$ cat config.mk
export PLATFORM = ihp-sg13g2
export DESIGN_NAME = id_ex_stage
export DESIGN_NICKNAME = d
export VERILOG_FILES = /design/src/rtl/alu_pkg.sv /design/src/rtl/pipe_pkg.sv /design/src/rtl/fwd_mux.sv /design/src/rtl/id_ex_stage.sv
export SDC_FILE = /design/constraint.sdc
export NUM_CORES = 1
export LEC_CHECK = 0
export ABC_AREA = 1
export BUFFER_PORTS_ARGS = -buffer_cell sg13g2_buf_2
export CAP_MARGIN = 40
export CORE_MARGIN = 22
export CORE_UTILIZATION = 25
export DETAILED_ROUTE_END_ITERATION = 8
export PLACE_DENSITY_LB_ADDON = 0.25
export SETUP_SLACK_MARGIN = 0.2
export SLEW_MARGIN = 20
export SYNTH_ARGS = -nofsm -noshare
export SYNTH_HDL_FRONTEND = slang
export SYNTH_SLANG_ARGS = --single-unit
$ cat constraint.sdc
create_clock -name clk_i -period 2.6 [get_ports clk_i]
set_clock_uncertainty 0.15 [all_clocks]
set_input_delay 0 -clock clk_i [delete_from_list [all_inputs] [get_ports clk_i]]
set_output_delay 0 -clock clk_i [all_outputs]
set_load 0.02 [all_outputs]
$ cat src/rtl/alu_pkg.sv
// alu_pkg
//   ALU operation codes shared by the decode, execute and pipeline stages.
//   Encodings are fixed at 4 bits; ALU_ADD is the all-zero code, so a
//   cleared pipeline slot reads as an ADD.
package alu_pkg;

  typedef enum logic [3:0] {
    ALU_ADD  = 4'd0,
    ALU_SUB  = 4'd1,
    ALU_SLL  = 4'd2,
    ALU_SLT  = 4'd3,
    ALU_SLTU = 4'd4,
    ALU_XOR  = 4'd5,
    ALU_SRL  = 4'd6,
    ALU_SRA  = 4'd7,
    ALU_OR   = 4'd8,
    ALU_AND  = 4'd9
  } alu_op_t;

endpackage

$ cat src/rtl/pipe_pkg.sv
// pipe_pkg
//   Shared pipeline types: the forwarding-source select and the ID/EX slot
//   contents. PIPE_DATA_W / PIPE_ADDR_W size the slot struct and must match
//   the DATA_WIDTH / REG_ADDR_W parameters of the stages that use it.
package pipe_pkg;

  import alu_pkg::*;

  localparam int PIPE_DATA_W = 32;
  localparam int PIPE_ADDR_W = 5;

  // Which pipeline register feeds an operand this cycle.
  typedef enum logic [1:0] {
    FWD_NONE = 2'd0,
    FWD_EXM  = 2'd1,
    FWD_MWB  = 2'd2
  } fwd_sel_t;

  // Everything the ID/EX slot remembers about one decoded instruction.
  typedef struct packed {
    logic [PIPE_DATA_W-1:0] rs1_data;
    logic [PIPE_DATA_W-1:0] rs2_data;
    logic [PIPE_DATA_W-1:0] imm;
    logic [PIPE_ADDR_W-1:0] rs1_addr;
    logic [PIPE_ADDR_W-1:0] rs2_addr;
    logic [PIPE_ADDR_W-1:0] rd_addr;
    logic                   use_imm;
    logic                   rd_we;
    alu_op_t                ctl;
  } id_ex_t;

endpackage

$ cat src/rtl/fwd_mux.sv
// fwd_mux
//   Forwarding select for one source operand. Compares the operand's
//   register index against the EX/MEM and MEM/WB destinations and picks the
//   youngest matching producer; x0 is never forwarded.
// Ports:
//   rs_addr, stored_data          - operand index and the value held in ID/EX
//   exm_rd_we/addr, exm_result    - EX/MEM producer
//   mwb_rd_we/addr, mwb_result    - MEM/WB producer
//   fwd_data                      - selected operand value
//   fwd_sel                       - which source was selected
module fwd_mux
  import pipe_pkg::*;
#(
  parameter int DATA_WIDTH = 32,
  parameter int REG_ADDR_W = 5
) (
  input  logic [REG_ADDR_W-1:0] rs_addr,
  input  logic [DATA_WIDTH-1:0] stored_data,
  input  logic                  exm_rd_we,
  input  logic [REG_ADDR_W-1:0] exm_rd_addr,
  input  logic [DATA_WIDTH-1:0] exm_result,
  input  logic                  mwb_rd_we,
  input  logic [REG_ADDR_W-1:0] mwb_rd_addr,
  input  logic [DATA_WIDTH-1:0] mwb_result,
  output logic [DATA_WIDTH-1:0] fwd_data,
  output fwd_sel_t              fwd_sel
);

  logic rs_nonzero;
  logic exm_hit;
  logic mwb_hit;

  assign rs_nonzero = (rs_addr != '0);
  assign exm_hit    = exm_rd_we && (exm_rd_addr == rs_addr) && rs_nonzero;
  assign mwb_hit    = mwb_rd_we && (mwb_rd_addr == rs_addr) && rs_nonzero;

  // EX/MEM is the younger producer, so it wins when both stages match.
  always_comb begin
    fwd_sel  = FWD_NONE;
    fwd_data = stored_data;
    if (exm_hit) begin
      fwd_sel  = FWD_EXM;
      fwd_data = exm_result;
    end else if (mwb_hit) begin
      fwd_sel  = FWD_MWB;
      fwd_data = mwb_result;
    end
  end

endmodule

$ cat src/rtl/id_ex_stage.sv
// id_ex_stage
//   Decode-to-execute pipeline register. Holds one decoded instruction in a
//   single-entry slot with a valid/ready handshake, stall and flush, and
//   presents ALU operands and control to execute.
//   Optional feature macro: FORWARDING_EN. When defined, RAW hazards are
//   resolved by forwarding from EX/MEM and MEM/WB, and a stalled slot
//   captures forwarded values so they survive the producer retiring. When
//   undefined, operands come only from the slot and decode must stall on
//   hazards; the forwarding inputs are then ignored.
// Ports:
//   clk_i, rst_ni                        - clock, async active-low reset
//   id_valid_i / id_ready_o              - handshake from decode
//   id_rs1/rs2_data_i, id_imm_i, ...     - decoded instruction fields
//   flush_i                              - kill held and incoming instruction
//   exm_* / mwb_*                        - forwarding sources
//   ex_valid_o / ex_ready_i              - handshake to execute
//   alu_a_o, alu_b_o, alu_ctl_o, alu_shamt_o - ALU inputs
//   ex_rd_addr_o, ex_rd_we_o             - destination of held instruction
//   stall_cnt_o                          - saturating back-pressure counter
module id_ex_stage
  import alu_pkg::*;
  import pipe_pkg::*;
#(
  parameter int DATA_WIDTH = 32,
  parameter int REG_ADDR_W = 5
) (
  input  logic                  clk_i,
  input  logic                  rst_ni,
  input  logic                  id_valid_i,
  output logic                  id_ready_o,
  input  logic [DATA_WIDTH-1:0] id_rs1_data_i,
  input  logic [DATA_WIDTH-1:0] id_rs2_data_i,
  input  logic [DATA_WIDTH-1:0] id_imm_i,
  input  logic                  id_use_imm_i,
  input  logic [REG_ADDR_W-1:0] id_rs1_addr_i,
  input  logic [REG_ADDR_W-1:0] id_rs2_addr_i,
  input  logic [REG_ADDR_W-1:0] id_rd_addr_i,
  input  logic                  id_rd_we_i,
  input  logic [3:0]            id_alu_ctl_i,
  input  logic                  flush_i,
  input  logic [REG_ADDR_W-1:0] exm_rd_addr_i,
  input  logic [REG_ADDR_W-1:0] mwb_rd_addr_i,
  input  logic                  exm_rd_we_i,
  input  logic                  mwb_rd_we_i,
  input  logic [DATA_WIDTH-1:0] exm_result_i,
  input  logic [DATA_WIDTH-1:0] mwb_result_i,
  output logic                  ex_valid_o,
  input  logic                  ex_ready_i,
  output logic [DATA_WIDTH-1:0] alu_a_o,
  output logic [DATA_WIDTH-1:0] alu_b_o,
  output logic [3:0]            alu_ctl_o,
  output logic [4:0]            alu_shamt_o,
  output logic [REG_ADDR_W-1:0] ex_rd_addr_o,
  output logic                  ex_rd_we_o,
  output logic [15:0]           stall_cnt_o
);

  id_ex_t                slot;
  id_ex_t                incoming;
  logic                  ex_valid;
  logic [15:0]           stall_cnt;
  logic                  accept;
  logic                  retire;
  logic [DATA_WIDTH-1:0] rs1_fwd;
  logic [DATA_WIDTH-1:0] rs2_fwd;

  assign id_ready_o = !ex_valid || ex_ready_i;
  assign accept     = id_valid_i && id_ready_o && !flush_i;
  assign retire     = ex_valid && ex_ready_i;

  // Pack the decode-side fields into the slot layout.
  always_comb begin
    incoming          = '0;
    incoming.rs1_data = id_rs1_data_i;
    incoming.rs2_data = id_rs2_data_i;
    incoming.imm      = id_imm_i;
    incoming.rs1_addr = id_rs1_addr_i;
    incoming.rs2_addr = id_rs2_addr_i;
    incoming.rd_addr  = id_rd_addr_i;
    incoming.use_imm  = id_use_imm_i;
    incoming.rd_we    = id_rd_we_i;
    incoming.ctl      = alu_op_t'(id_alu_ctl_i);
  end

`ifdef FORWARDING_EN
  fwd_sel_t rs1_sel;
  fwd_sel_t rs2_sel;

  fwd_mux #(.DATA_WIDTH(DATA_WIDTH), .REG_ADDR_W(REG_ADDR_W)) u_fwd_rs1 (
    .rs_addr     (slot.rs1_addr),
    .stored_data (slot.rs1_data),
    .exm_rd_we   (exm_rd_we_i),
    .exm_rd_addr (exm_rd_addr_i),
    .exm_result  (exm_result_i),
    .mwb_rd_we   (mwb_rd_we_i),
    .mwb_rd_addr (mwb_rd_addr_i),
    .mwb_result  (mwb_result_i),
    .fwd_data    (rs1_fwd),
    .fwd_sel     (rs1_sel)
  );

  fwd_mux #(.DATA_WIDTH(DATA_WIDTH), .REG_ADDR_W(REG_ADDR_W)) u_fwd_rs2 (
    .rs_addr     (slot.rs2_addr),
    .stored_data (slot.rs2_data),
    .exm_rd_we   (exm_rd_we_i),
    .exm_rd_addr (exm_rd_addr_i),
    .exm_result  (exm_result_i),
    .mwb_rd_we   (mwb_rd_we_i),
    .mwb_rd_addr (mwb_rd_addr_i),
    .mwb_result  (mwb_result_i),
    .fwd_data    (rs2_fwd),
    .fwd_sel     (rs2_sel)
  );
`else
  logic unused_fwd_inputs;

  assign rs1_fwd = slot.rs1_data;
  assign rs2_fwd = slot.rs2_data;
  assign unused_fwd_inputs = ^{exm_rd_addr_i, exm_rd_we_i, exm_result_i,
                               mwb_rd_addr_i, mwb_rd_we_i, mwb_result_i,
                               slot.rs1_addr, slot.rs2_addr};
`endif

  // Slot control: flush beats accept beats retire. While an instruction is
  // held under back-pressure, any forwarded operand is written back into the
  // slot so the value is kept after its producer leaves the pipeline.
  always_ff @(posedge clk_i or negedge rst_ni) begin
    if (!rst_ni) begin
      ex_valid <= 1'b0;
      slot     <= '0;
    end else if (flush_i) begin
      ex_valid <= 1'b0;
    end else if (accept) begin
      ex_valid <= 1'b1;
      slot     <= incoming;
    end else if (retire) begin
      ex_valid <= 1'b0;
`ifdef FORWARDING_EN
    end else if (ex_valid) begin
      if (rs1_sel != FWD_NONE) slot.rs1_data <= rs1_fwd;
      if (rs2_sel != FWD_NONE) slot.rs2_data <= rs2_fwd;
`endif
    end
  end

  // Count cycles where execute refuses a valid instruction; stick at max.
  always_ff @(posedge clk_i or negedge rst_ni) begin
    if (!rst_ni) begin
      stall_cnt <= '0;
    end else if (ex_valid && !ex_ready_i && (stall_cnt != 16'hFFFF)) begin
      stall_cnt <= stall_cnt + 16'd1;
    end
  end

  assign ex_valid_o   = ex_valid;
  assign alu_a_o      = rs1_fwd;
  assign alu_b_o      = slot.use_imm ? slot.imm : rs2_fwd;
  assign alu_shamt_o  = alu_b_o[4:0];
  assign alu_ctl_o    = slot.ctl;
  assign ex_rd_addr_o = slot.rd_addr;
  assign ex_rd_we_o   = slot.rd_we && ex_valid;
  assign stall_cnt_o  = stall_cnt;

endmodule
$ cat ihp-sg13g2_excerpts/config.mk
# Some lines of ihp-sg13g2/config.mk
# A value set with ?= is a default, which the design's own settings replace.
export DONT_USE_CELLS += \
sg13g2_lgcp_1 \
sg13g2_sighold \
sg13g2_slgcp_1 \
sg13g2_dfrbp_2
export CORE_MARGIN ?= 17.5
export PLACE_DENSITY ?= 0.65
export MIN_ROUTING_LAYER    ?= Metal2
export MAX_ROUTING_LAYER    ?= Metal5
$ cat ihp-sg13g2_excerpts/tech.lef
# Some lines of ihp-sg13g2/lef/sg13g2_tech.lef
LAYER Metal2
  TYPE ROUTING ;
  DIRECTION VERTICAL ;
  PITCH 0.48 ;
  WIDTH 0.20 ;
END Metal2
LAYER Metal3
  TYPE ROUTING ;
  DIRECTION HORIZONTAL ;
  PITCH 0.42 ;
  WIDTH 0.20 ;
END Metal3
LAYER Metal4
  TYPE ROUTING ;
  DIRECTION VERTICAL ;
  PITCH 0.48 ;
  WIDTH 0.20 ;
END Metal4
LAYER Metal5
  TYPE ROUTING ;
  DIRECTION HORIZONTAL ;
  PITCH 0.42 ;
  WIDTH 0.20 ;
END Metal5
# Some lines of ihp-sg13g2/lef/sg13g2_stdcell.lef
SITE CoreSite
  CLASS CORE ;
  SIZE 0.48 BY 3.78 ;
END CoreSite
$ cat ihp-sg13g2_excerpts/setRC.tcl
# Some lines of ihp-sg13g2/setRC.tcl
# Resistance in kohm and capacitance in pF, per um of wire. Final timing uses extracted values instead.
set_layer_rc -layer Metal2 -resistance 2.53519E-03 -capacitance 1.69121E-04
set_layer_rc -layer Metal3 -resistance 1.54329E-03 -capacitance 1.82832E-04
set_layer_rc -layer Metal4 -resistance 6.31424E-04 -capacitance 1.66454E-04
set_layer_rc -layer Metal5 -resistance 6.84051E-04 -capacitance 8.57431E-05
set_wire_rc -signal -resistance 2.07259E-03 -capacitance 1.73072E-04
set_wire_rc -clock -resistance 2.48603E-03 -capacitance 1.44812E-04
$ cat ihp-sg13g2_excerpts/cells.lib
/* An excerpt, not the whole library; the values are those that the flow read. Cells: for some kinds
   of gate, the type with the most total area after synthesis of the first run. It also covers part
   of the worst setup path after synthesis of the first run. Delay tables are given for some arcs of
   that path, cut to the rows and columns near its slews and loads. Everything else is left out. */
/* ihp-sg13g2/lib/sg13g2_stdcell_typ_1p20V_25C.lib */
library (sg13g2_stdcell_typ_1p20V_25C) {
  delay_model : table_lookup;
  capacitive_load_unit (1,pf);
  leakage_power_unit : "1pW";
  time_unit : "1ns";
  voltage_unit : "1V";
  nom_temperature : 25;
  nom_voltage : 1.2;
  operating_conditions (sg13g2_stdcell_typ_1p20V_25C) {
    process : 1;
    temperature : 25;
    voltage : 1.2;
  }
  lu_table_template (TIMING_DELAY_7x7ds1) {
    variable_1 : input_net_transition;
    variable_2 : total_output_net_capacitance;
  }
  cell (sg13g2_buf_1) {
    area : 7.2576;
    cell_leakage_power : 110.317;
    pin (X) {
      direction : "output";
      function : "A";
    }
    pin (A) {
      direction : "input";
      capacitance : 0.00226339;
    }
  }
  cell (sg13g2_buf_8) {
    area : 23.5872;
    pin (X) {
      direction : "output";
      function : "A";
      timing () {
        related_pin : "A";
        timing_sense : positive_unate;
        timing_type : combinational;
        cell_rise (TIMING_DELAY_7x7ds1) {
          index_1 ("0.0186, 0.0966");
          index_2 ("0.001, 0.1872");
          values ( \
            "0.0558704, 0.128711", \
            "0.0936785, 0.167695" \
          );
        }
      }
    }
    pin (A) {
      direction : "input";
      capacitance : 0.00856578;
    }
  }
  cell (sg13g2_dfrbpq_1) {
    area : 48.9888;
    cell_leakage_power : 510.516;
    pin (Q) {
      direction : "output";
      function : "IQ";
      timing () {
        related_pin : "CLK";
        timing_sense : non_unate;
        timing_type : rising_edge;
        cell_rise (TIMING_DELAY_7x7ds1) {
          index_1 ("0.0186, 0.0966");
          index_2 ("0.0234, 0.039");
          values ( \
            "0.221556, 0.264872", \
            "0.259702, 0.303134" \
          );
        }
      }
    }
    pin (CLK) {
      direction : "input";
      capacitance : 0.00276968;
    }
    pin (D) {
      direction : "input";
      capacitance : 0.00141962;
    }
    pin (RESET_B) {
      direction : "input";
      capacitance : 0.00508666;
    }
    ff (IQ,IQN) {
      clear : "RESET_B'";
      clocked_on : "CLK";
      next_state : "D";
    }
  }
  cell (sg13g2_inv_1) {
    area : 5.4432;
    cell_leakage_power : 63.0032;
    pin (Y) {
      direction : "output";
      function : "!(A)";
    }
    pin (A) {
      direction : "input";
      capacitance : 0.00286745;
    }
  }
  cell (sg13g2_mux2_1) {
    area : 18.144;
    cell_leakage_power : 246.339;
    pin (X) {
      direction : "output";
      function : "(!S*A0)+(S*A1)";
    }
    pin (A0) {
      direction : "input";
      capacitance : 0.00278055;
    }
    pin (A1) {
      direction : "input";
      capacitance : 0.00288461;
    }
    pin (S) {
      direction : "input";
      capacitance : 0.00505031;
    }
  }
  cell (sg13g2_nand2_2) {
    area : 10.8864;
    cell_leakage_power : 160.595;
    pin (Y) {
      direction : "output";
      function : "!(A*B)";
      timing () {
        related_pin : "B";
        timing_sense : negative_unate;
        timing_type : combinational;
        cell_fall (TIMING_DELAY_7x7ds1) {
          index_1 ("0.0966, 0.174");
          index_2 ("0.001, 0.0468, 0.078");
          values ( \
            "0.0573555, 0.170153, 0.237361", \
            "0.0707263, 0.201703, 0.271956" \
          );
        }
      }
    }
    pin (A) {
      direction : "input";
      capacitance : 0.00559162;
    }
    pin (B) {
      direction : "input";
      capacitance : 0.00571313;
    }
  }
  cell (sg13g2_nor3_2) {
    area : 16.3296;
    pin (Y) {
      direction : "output";
      function : "!(A+B+C)";
      timing () {
        related_pin : "C";
        timing_sense : negative_unate;
        timing_type : combinational;
        cell_rise (TIMING_DELAY_7x7ds1) {
          index_1 ("0.0186, 0.0966, 0.174, 0.3294");
          index_2 ("0.001, 0.0468");
          values ( \
            "0.0462979, 0.253526", \
            "0.0695274, 0.282839", \
            "0.0837911, 0.313448", \
            "0.103388, 0.372808" \
          );
        }
      }
    }
    pin (A) {
      direction : "input";
      capacitance : 0.00575969;
    }
    pin (B) {
      direction : "input";
      capacitance : 0.0057518;
    }
    pin (C) {
      direction : "input";
      capacitance : 0.00557185;
    }
  }
}
* Cells and area after synthesis of the first run, for the excerpt's cell types
Cells by type:
- dfrbpq_1 | count 124, area 6074.6 µm²
- mux2_1 | count 139, area 2522.0 µm²
- buf_1 | count 63, area 457.2 µm²
- nand2_2 | count 22, area 239.5 µm²
- inv_1 | count 11, area 59.9 µm²
- nor3_2 | count 3, area 49.0 µm²
- buf_8 | count 1, area 23.6 µm²
- types not in the excerpt (14) | count 60, area 573.4 µm²
- all cells | count 423, area 9999.2 µm²

* Cell delays on the worst setup path before layout of the first run
Ideal clock, no wire load.
Start of the path: kind register -> register, clock arrival at the launching flip-flop 0.0000 ns
Arcs:
- dfrbpq_1 | pins CLK -> Q, edges rise -> rise, input transition 0.0000 ns, load capacitance 0.0372 pF, cell delay 0.2507 ns, arrival at the output 0.2507 ns
- nand2_2 | pins B -> Y, edges rise -> fall, input transition 0.1583 ns, load capacitance 0.0136 pF, cell delay 0.1031 ns, arrival at the output 0.3538 ns
- nor3_2 | pins C -> Y, edges fall -> rise, input transition 0.0728 ns, load capacitance 0.0170 pF, cell delay 0.1364 ns, arrival at the output 0.4902 ns
- nand4_1 | pins A -> Y, edges rise -> fall, input transition 0.1467 ns, load capacitance 0.0136 pF, cell delay 0.2055 ns, arrival at the output 0.6958 ns
- nor3_2 | pins C -> Y, edges fall -> rise, input transition 0.1945 ns, load capacitance 0.0141 pF, cell delay 0.1536 ns, arrival at the output 0.8494 ns
- nand3_1 | pins A -> Y, edges rise -> fall, input transition 0.1457 ns, load capacitance 0.0156 pF, cell delay 0.1835 ns, arrival at the output 1.0329 ns
- nor3_2 | pins C -> Y, edges fall -> rise, input transition 0.1636 ns, load capacitance 0.0177 pF, cell delay 0.1650 ns, arrival at the output 1.1979 ns
- nand3_1 | pins A -> Y, edges rise -> fall, input transition 0.1620 ns, load capacitance 0.0036 pF, cell delay 0.1017 ns, arrival at the output 1.2996 ns
- buf_4 | pins A -> X, edges fall -> fall, input transition 0.0782 ns, load capacitance 0.0176 pF, cell delay 0.1026 ns, arrival at the output 1.4022 ns
- nand2_2 | pins A -> Y, edges fall -> rise, input transition 0.0303 ns, load capacitance 0.0204 pF, cell delay 0.0529 ns, arrival at the output 1.4551 ns
- buf_8 | pins A -> X, edges rise -> rise, input transition 0.0588 ns, load capacitance 0.0568 pF, cell delay 0.0974 ns, arrival at the output 1.5525 ns
- nand2_2 | pins A -> Y, edges rise -> fall, input transition 0.0429 ns, load capacitance 0.0055 pF, cell delay 0.0448 ns, arrival at the output 1.5973 ns
- nand2_2 | pins A -> Y, edges fall -> rise, input transition 0.0466 ns, load capacitance 0.0014 pF, cell delay 0.0278 ns, arrival at the output 1.6250 ns
End of the path: data arrival time 1.6250 ns, data required time 2.3313 ns, path slack 0.7063 ns

==> flow_summary_export.csv, run 1 <==
group,metric,value,unit
route,vias,4177,
grt,grt_overflow_total,0,
timing,finalMaxSlewViolations,0,
yosys,synthCells,423,
die,rows,52,
yosys,synth_cell_types,21,
job,drv_cap,0,
power,ir_drop,0.00668,V
route,ant_nets,0,
grt,grt_max_degree,17,
timing,fin_setup_tns,0,ps
route,avgRoutedWirePerCell,30.8,um
timing,fin_crit_sh,82.6,%
yosys,seq_area_frac_synth,60.8,%
placement,dp_hpwl,18.2,mm
route,drc,0,
timing,hold-worst-slack,40.2,ps
placement,io_buffers,208,
power,leakage,1660,nW
setup_path,cp_cell_sequence,"nand2_2 -> nor3_2 -> nand4_1 -> nor3_2 -> nand3_1 -> buf_4 -> nor3_2 -> nand3_1 -> buf_1 -> buf_1 -> nand3_1 -> nand2_2",
yosys,synth_comb_area_leader,"multiplexers",
yosys,synthDominantCellAreaShare,60.8,%
yosys,ys_ff_latch,124,
final_layout,nets,985,
die,design.die.area,59500,um2
final_layout,final_util,38.8,%
power,p_int,5.34,mW
clock_network,htree_levels,5,
timing,setup_viol_count_final,0,
route,metal4_wirelength,210,um
route,viasPerCell,5.29,
hold_path,hp-class,"input port to flop",
clock_network,cts_max_path_buffers,3,
power,p_clk_share,38.5,%
die,start_util,25.5,%
clock_network,cts_resized,0,
placement,dp.cells,615,
timing,hold_viol,0,
final_layout,finalNonFillerCells,789,
yosys,avgSynthCellArea,23.6,um2
timing,drv_fanout,1,
route,drt-metal2-wl,13.1,mm
yosys,postSynthNetCount,621,
setup_path,cp_slowest_stage_delay,250,ps
timing,finalCriticalPeriod,2150,ps
power,netSwitchingPower,1.31,mW
die,ioPinCount,295,
yosys,synthXorXnorAreaFrac,1.02,%
clock_network,root_buffer,"buf_8",
final_layout,num_antenna_cells,0,
clock_network,clk_pin_slew,30,ps
yosys,synth_compound_area_share,0.635,%
yosys,synth_mux_area_share,25.2,%
clock_network,cts_buffers,49,
setup_path,crit_type,"flop to flop",
timing,rsz0062_at_grt,"false",
grt,grt_pass1_wl,36.3,mm
yosys,yosysTopAreaCell,"dfrbpq_1",
die,taps,0,
run_status,run_status,"finished, violations left",
power,seqPwrFrac,46.1,%
placement,gp_congestion,0.549,
timing,fmax,466,MHz
grt,antenna_found_initial,0,
grt,gr-usage-all-layers,5.44,%
route,drt_iter0_drc,111,
yosys,ys_top_cells_by_area,"dfrbpq_1 61%, mux2_1 25%, buf_1 4.6%",
clock_network,worstSkewPairLatency,360,ps
setup_path,path_buf_inv,3,
die,dieWidth,244,um
route,drt_pass1_iterations,4,
setup_path,critPathLaunchType,"flop",
power,p_comb_share,15.5,%
setup_path,crit_fanout,8,
setup_path,path_delay_family,"simple AND/OR/NAND/NOR gates",
route,drt-total-wl,24.3,mm
yosys,synth-simple-area-share,6.59,%
setup_path,arrival,2240,ps
yosys,synthFlopType,"dfrbpq_1",
grt,grt_pass1_vias,4800,
die,coreArea,39200,um2
yosys,syn_area,10000,um2
yosys,synth_most_common_cell,"mux2_1",
setup_path,endpoint_kind,"flop",
setup_path,cp_slowest_cell,"nand4_1",
setup_path,cp_data_required_time,2700,ps
yosys,ys_warn_count,1,
run_status,violations,"fanout limit",
clock_network,numClockSinks,124,
timing,slew_headroom,87.7,%
final_layout,area_delta_synth_final,52.4,%
power,powerDensity,436,nW/um2
die,die_y,244,um
yosys,synth_common_cells,"139 x mux2_1, 124 x dfrbpq_1, 63 x buf_1",
route,wl_metal3,11.0,mm
timing,tightest_slew,308,ps
final_layout,drive_gt1_share,36.4,%
clock_network,cts_tree,"built",
power,switching_share,19.7,%
-- flip-flops by register name, indices dropped and copies added (netlist names) --
register and count:
slot 34, rs2_fwd 32, stall_cnt_o 16, ex_valid_o 1
ex_rd_addr_o 5, alu_a_o 32, alu_ctl_o 4
-- power by group through the flow --
stage          clock network, mW  registers (mW)  logic [mW]
2_1_floorplan                  0            3.05       0.564
6_report                    2.56            3.06        1.03
4_1_cts                     2.60            3.07        1.04
3_5_place_dp                   0            3.08       0.909
5_1_grt                     2.70            3.09        1.10
3_3_place_gp                   0            3.07       0.905
-- cells in the final DEF (no fill, tap or decap), types with 15 or more instances in the layout --
master	n
buf_1	48
buf_16	16
buf_2	212
buf_8	33
dfrbpq_1	124
dlygate4sd3_1	119
inv_1	15
mux2_1	139
nand2_2	22
nand3_1	18
-- through the flow --
stage | worst slack [ps] | total power, mW | area, um2
5_1_grt | 216 | 6.89 | 15200
3_3_place_gp | 458 | 3.98 | 11700
6_report | 453 | 6.65 | 15200
4_1_cts | 371 | 6.70 | 15200
2_1_floorplan | 706 | 3.62 | 10000
3_5_place_dp | 385 | 3.99 | 11700
-- metal layers --
metal   up-vias  GRT usage, %  share of wire [%]
Metal5        -             0                  0
Metal4        0        0.0445               0.86
Metal2     1920          13.4                 54
Metal1     2235             -                  -
Metal3       22          8.80                 45
-- path summary, 6_finish.rpt --
kind	slack (ps)	cells after the start	start	to
max in group asynchronous	1450	5	rst_ni	rs2_fwd[10]$_DFFE_PN0P_
min reg2reg	160	2	stall_cnt_o[3]$_DFFE_PN0P_	stall_cnt_o[3]$_DFFE_PN0P_
min	40	3	id_imm_i[27]	slot[48]$_DFFE_PN0P_
min in group asynchronous	110	2	rst_ni	stall_cnt_o[7]$_DFFE_PN0P_
max	450	12	stall_cnt_o[0]$_DFFE_PN0P_	stall_cnt_o[11]$_DFFE_PN0P_
max reg2reg	450	12	stall_cnt_o[0]$_DFFE_PN0P_	stall_cnt_o[11]$_DFFE_PN0P_
-- layout make-up --
| cell class | instances | area, um2 |
|---|---|---|
| fillers | 2325 | 24000 |
| multi-input cells | 221 | 3350 |
| clock inverters | 4 | 21.8 |
| inverters | 11 | 59.9 |
| repair buffers | 380 | 4230 |
| clock buffers | 49 | 1500 |
| flip-flops and latches | 124 | 6070 |
-- repair_timing --
item,CTS,global route
hold buffers,119,0
setup buffers,0,2
setup endpoints to repair,0,8
hold endpoints to repair,136,0
-- kinds of logic (layout without fill, tap and decap cells) --
kind of cell,after synthesis,count (layout)
XOR/XNOR,7,7
buffers and inverters,78,444
flip-flops,124,124
multiplexers,139,139
AO/OA/AOI/OAI,7,7
AND/OR/NAND/NOR,68,68
-- tightest hold or removal path, stage by stage --
cell           delay, ps
dlygate4sd3_1        340
buf_2                 70
mux2_1                80
No activity file was read; power rests on OpenSTA's default activity.
==> inputs of run 2 (changes only) <==
clock period = 2.2 ns   (was 2.6 ns; I/O delays follow)
==> run 2 against run 1 <==
Sequential power up 18%. Critical endpoint is now ex_valid_o$_DFFE_PN0P_. Non-clock buffer count up 4. Register-to-register slack worse by 99 ps. Count of clock-buffer cells in the layout unchanged. The run still ends with fanout limit unresolved. Fmax up 16%. Hold slack worse by 27 ps. Sequential cell count unchanged. Final cell count up 0.51%. Routed wire length up 1.9%. Cell area up 0.52%. Clock power up 18%.
==> flow_summary_export.csv, run 2 (synthesized netlist as in run 1, its figures left out) <==
group,metric,value,unit
run_status,run_status,"finished, violations left",
run_status,violations,"fanout limit",
route,drc,0,
clock_network,numClockSinks,124,
final_layout,nets,989,
die,coreArea,39200,um2
job,drv_cap,0,
final_layout,regMostFlops,"slot",
setup_path,reg2reg_slack,350,ps
die,start_util,25.5,%
setup_path,path_delay_family,"buffers and inverters",
setup_path,arrival,1940,ps
clock_network,htree_levels,5,
grt,grt_pass1_vias,4749,
setup_path,cp_slowest_cell,"dlygate4sd3_1",
setup_path,r2r_start,"ex_valid_o$_DFFE_PN0P_",
timing,finalMaxSlewViolations,0,
final_layout,area_delta_synth_final,53.2,%
timing,drv_fanout,1,
clock_network,clk_pin_slew,30,ps
timing,rsz0062_at_grt,"false",
placement,io_buffers,208,
route,drt_pass1_iterations,4,
route,viasPerCell,5.29,
route,drt-total-wl,24.8,mm
setup_path,critPathLaunchType,"flop",
route,drt_iter0_drc,126,
die,taps,0,
final_layout,multiInputGateArea,3350,um2
hold_path,min_from,"id_valid_i",
clock_network,cts_max_path_buffers,3,
die,ioPinCount,295,
power,ir_drop,0.00540,V
timing,tightest_slew,274,ps
setup_path,cp_cell_sequence,"nor2b_1 -> inv_1 -> nand3b_1 -> buf_4 -> buf_8 -> buf_8 -> buf_2 -> buf_1 -> o21ai_1 -> dlygate4sd3_1",
die,design.die.area,59500,um2
grt,grt_overflow_total,0,
grt,grt_pass1_wl,36.4,mm
setup_path,crit_path_start,"ex_valid_o$_DFFE_PN0P_",
die,dieWidth,244,um
route,ant_nets,0,
clock_network,worstSkewPairLatency,360,ps
timing,finalCriticalPeriod,1850,ps
final_layout,fillerInstances,2351,
die,die_y,244,um
timing,hold_viol,0,
final_layout,drive_gt1_share,37.5,%
setup_path,crit_type,"flop to flop",
final_layout,num_antenna_cells,0,
route,avgRoutedWirePerCell,31.3,um
timing,fin_crit_sh,83.9,%
placement,gp_congestion,0.537,
hold_path,hp-class,"input port to flop",
setup_path,crit_fanout,8,
setup_path,path_common_cell,"buf_8",
setup_path,cp_slowest_stage_delay,380,ps
final_layout,seqCellArea,6070,um2
timing,setup_viol_count_final,0,
route,vias,4194,
timing,fin_setup_tns,0,ps
grt,gr-usage-all-layers,5.49,%
timing,hold-worst-slack,13.6,ps
clock_network,cts_tree,"built",
setup_path,cp_data_required_time,2290,ps
timing,slew_headroom,89.1,%
die,rows,52,
power,leakage,1650,nW
final_layout,largest_reg_flops,34,
clock_network,cts_buffers,49,
final_layout,final_common_cell,"buf_2",
setup_path,endpoint_kind,"flop",
setup_path,path_buf_inv,7,
clock_network,root_buffer,"buf_8",
grt,grt_max_degree,17,
final_layout,final_cell_mix,"216 x buf_2, 139 x mux2_1, 124 x dfrbpq_1",
timing,fmax,542,MHz
grt,antenna_found_initial,0,
placement,dp_hpwl,18.7,mm
power,powerDensity,513,nW/um2
## run 2: where the power goes
part	switching, mW	internal (mW)
combinational	0.553	0.670
clock	0.855	2.16
sequential	0.138	3.48
## run 2: per-stage QoR
stage / setup WS [ps] / cell area [um2] / cells / util (%) / total power, mW
global placement: 338 / 11900 / 620 / 30.2 / 4.72
detailed placement: 143 / 11900 / 621 / 30.2 / 4.73
finish: 353 / 15300 / 793 / 39.0 / 7.85
CTS: 234 / 15300 / 792 / 39.0 / 7.91
global route: 235 / 15300 / 793 / 39.0 / 8.14
floorplan: 306 / 10000 / 423 / - / 4.28
## run 2: layout make-up
| type | instances | area share [%] |
|---|---|---|
| Sequential cell | 124 | 39.7 |
| Inverter | 11 | 0.391 |
| Multi-Input combinational cell | 221 | 21.8 |
| Clock inverter | 4 | 0.142 |
| Clock buffer | 49 | 9.82 |
| Timing Repair Buffer | 384 | 28.1 |
## run 2: per-layer routing
metal	wire [um]	up-vias	part of all wire [%]	global-route usage, %
Metal5	0	-	0	0
Metal4	174	0	0.70	0
Metal3	11100	28	45	8.87
Metal2	13500	1919	55	13.6
Metal1	-	2247	-	-
## run 2: worst paths after layout
| kind | to | cells after the start |
|---|---|---|
| max reg2reg | ex_valid_o$_DFFE_PN0P_ | 10 |
| max in group asynchronous | slot[45]$_DFFE_PN0P_ | 5 |
| max | ex_valid_o$_DFFE_PN0P_ | 10 |
| min | alu_a_o[13]$_DFFE_PN0P_ | 5 |
| min in group asynchronous | alu_a_o[1]$_DFFE_PN0P_ | 3 |
| min reg2reg | alu_a_o[0]$_DFFE_PN0P_ | 1 |
## run 2: tightest hold or removal path, stage by stage
cell and delay [ps]:
buf_2 60, nand3b_1 50, buf_1 80, buf_1 150
mux2_1 130
## run 2: repair_timing
action / in CTS / in global routing
setup buffers: 3 / 1
endpoints found under the setup margin: 8 / 9
endpoints found under the hold margin: 138 / 0
pin swaps: 1 / 0
resized for setup: 0 / 1
hold buffers: 115 / 0
==> inputs of run 3 (changes only) <==
clock period = 1.5 ns   (was 2.2 ns; I/O delays follow)
==> run 3 against run 2 <==
The flow finishes with violations (fanout limit, setup timing). Critical path depth increased by 4. Die area stayed put. Worst setup slack worse by 500 ps. Sequential share of layout area down 1.0 points. Sequential power is 46% higher. Fmax up 12%. Routed wire length grew 4.0%. Largest power group unchanged. Clock power up 47%. Via count up 5.4%. Register-to-register slack got worse by 500 ps.
==> flow_summary_export.csv, run 3 (synthesized netlist as in run 1, its figures left out) <==
group,metric,value,unit
setup_path,crit_type,"flop to flop",
timing,rsz0062_at_grt,"true",
power,switching_share,19.8,%
clock_network,clk_pin_slew,20,ps
power,seqPwrFrac,45.6,%
grt,gr-usage-all-layers,5.76,%
clock_network,worstSkewPairLatency,360,ps
setup_path,crit_fanout,2,
die,die_y,244,um
route,viasPerCell,5.36,
clock_network,cts_buffers,49,
grt,antenna_found_initial,0,
route,avgRoutedWirePerCell,31.3,um
power,powerDensity,739,nW/um2
timing,drv_fanout,1,
final_layout,num_antenna_cells,0,
final_layout,fin_area,15700,um2
route,wl_metal3,11.2,mm
die,rows,52,
die,ioPinCount,295,
clock_network,cts_max_path_buffers,3,
timing,finalCriticalPeriod,1650,ps
setup_path,arrival,1740,ps
timing,fin_crit_sh,110,%
die,taps,0,
power,ir_drop,0.00771,V
timing,setup_viol_count_final,16,
grt,grt_overflow_total,0,
final_layout,finalNonFillerCells,824,
placement,dp.cells,643,
final_layout,final_cell_mix,"227 x buf_2, 139 x mux2_1, 120 x dfrbpq_1",
final_layout,final_util,40.1,%
setup_path,cp_data_required_time,1600,ps
power,leakage,1630,nW
run_status,violations,"fanout limit, setup timing",
final_layout,final_common_cell,"buf_2",
die,dieWidth,244,um
power,p_comb_share,16.3,%
grt,grt_pass1_wl,38.1,mm
setup_path,path_buf_inv,8,
route,drt-total-wl,25.8,mm
route,drt_iter0_drc,183,
clock_network,root_buffer,"buf_8",
final_layout,nets,1019,
route,ant_nets,0,
grt,grt_pass1_vias,5005,
setup_path,cp_cell_sequence,"inv_2 -> nor3_2 -> nand4_1 -> buf_1 -> buf_2 -> buf_2 -> buf_2 -> buf_1 -> buf_1 -> buf_2 -> o21ai_1 -> nor2b_1 -> nand3_1 -> nand2_2",
setup_path,path_delay_family,"buffers and inverters",
timing,finalMaxSlewViolations,0,
route,vias,4419,
run_status,run_status,"finished, violations left",
die,design.die.area,59500,um2
route,metal4_wirelength,280,um
hold_path,hp-class,"input port to flop",
timing,fin_setup_tns,-1480,ps
placement,dp_hpwl,19.1,mm
placement,place_area,12100,um2
placement,pre_cts_ws,-146,ps
clock_network,numClockSinks,124,
setup_path,cp_slowest_stage_delay,190,ps
final_layout,area_delta_synth_final,57.3,%
setup_path,endpoint_kind,"flop",
timing,fmax,608,MHz
final_layout,regMostFlops,"slot",
placement,io_buffers,208,
timing,hold_viol,0,
setup_path,critPathLaunchType,"flop",
setup_path,path_common_cell,"buf_2",
timing,setup_ws,-146,ps
final_layout,fillerInstances,2313,
die,start_util,25.5,%
placement,gp_congestion,0.560,
power,p_clk_share,38.1,%
route,drt-metal2-wl,14.3,mm
route,drt_pass1_iterations,4,
die,coreArea,39200,um2
power,netSwitchingPower,2.30,mW
setup_path,cp_slowest_cell,"dfrbpq_1",
final_layout,largest_reg_flops,34,
power,p_int,9.32,mW
route,drc,0,
clock_network,htree_levels,5,
clock_network,cts_tree,"built",
timing,tightest_slew,234,ps
final_layout,drive_gt1_share,40.8,%
timing,slew_headroom,90.7,%
grt,grt_max_degree,17,
job,drv_cap,0,
run 3: changes by cell type in the layout (fill, tap and decap cells not counted), sizes merged:
cell / previous run / this run
buf: 318 / 353
dlygate4sd3: 115 / 111
run 3: layer usage:
metal	GRT usage, %	up-vias	part of all wire, %
Metal5	0	-	0.016
Metal4	0	2	1.1
Metal3	9.18	55	44
Metal2	14.4	2055	55
Metal1	-	2307	-
run 3: area by class of cell:
cell class | count | area (um2) | area share [%]
Inverter | 11 | 63.5 | 0.404
Sequential cell | 124 | 6080 | 38.7
Multi-Input combinational cell | 221 | 3370 | 21.5
Timing Repair Buffer | 414 | 4680 | 29.7
Clock buffer | 50 | 1510 | 9.61
Clock inverter | 4 | 21.8 | 0.138
run 3: repair_timing:
item	4_1_cts	5_1_grt
setup endpoints to repair	61	95
gates cloned	0	0
hold endpoints to repair	135	0
setup buffers	13	3
hold buffers	111	0
resized for setup	13	32
pin swaps	6	9
run 3: path summary, 6_finish.rpt:
check	from	endpoint	slack, ps	depth (start not counted)
min in group asynchronous	rst_ni	ex_rd_addr_o[0]$_DFFE_PN0P_	260	3
max reg2reg	stall_cnt_o[3]$_DFFE_PN0P_	stall_cnt_o[8]$_DFFE_PN0P_	-150	14
min	flush_i	ex_valid_o$_DFFE_PN0P_	20	3
max in group asynchronous	rst_ni	rs2_fwd[23]$_DFFE_PN0P_	530	4
max	stall_cnt_o[3]$_DFFE_PN0P_	stall_cnt_o[8]$_DFFE_PN0P_	-150	14
min reg2reg	stall_cnt_o[8]$_DFFE_PN0P_	stall_cnt_o[8]$_DFFE_PN0P_	150	2
run 3: metrics by stage:
step,power (mW),hold WS [ps]
floorplan,6.29,-67.4
global placement,6.97,19.6
detailed placement,7.00,14.6
CTS,11.7,9.44
global route,12.1,1.04
finish,11.6,18.7
run 3: worst reg2reg max path: cells and delay by family, from the launching register on:
| family | cells | stage delay, ps |
|---|---|---|
| flops | 1 | 190 |
| simple gates | 5 | 550 |
| compound gates | 1 | 70 |
| buf+inv | 8 | 570 |
run 3: power groups by stage:
stage / logic (mW) / clock network (mW) / registers [mW]
global route: 2.03 / 4.69 / 5.34
detailed placement: 1.68 / 0 / 5.33
CTS: 1.88 / 4.51 / 5.30
global placement: 1.66 / 0 / 5.31
finish: 1.90 / 4.43 / 5.29
floorplan: 0.990 / 0 / 5.30
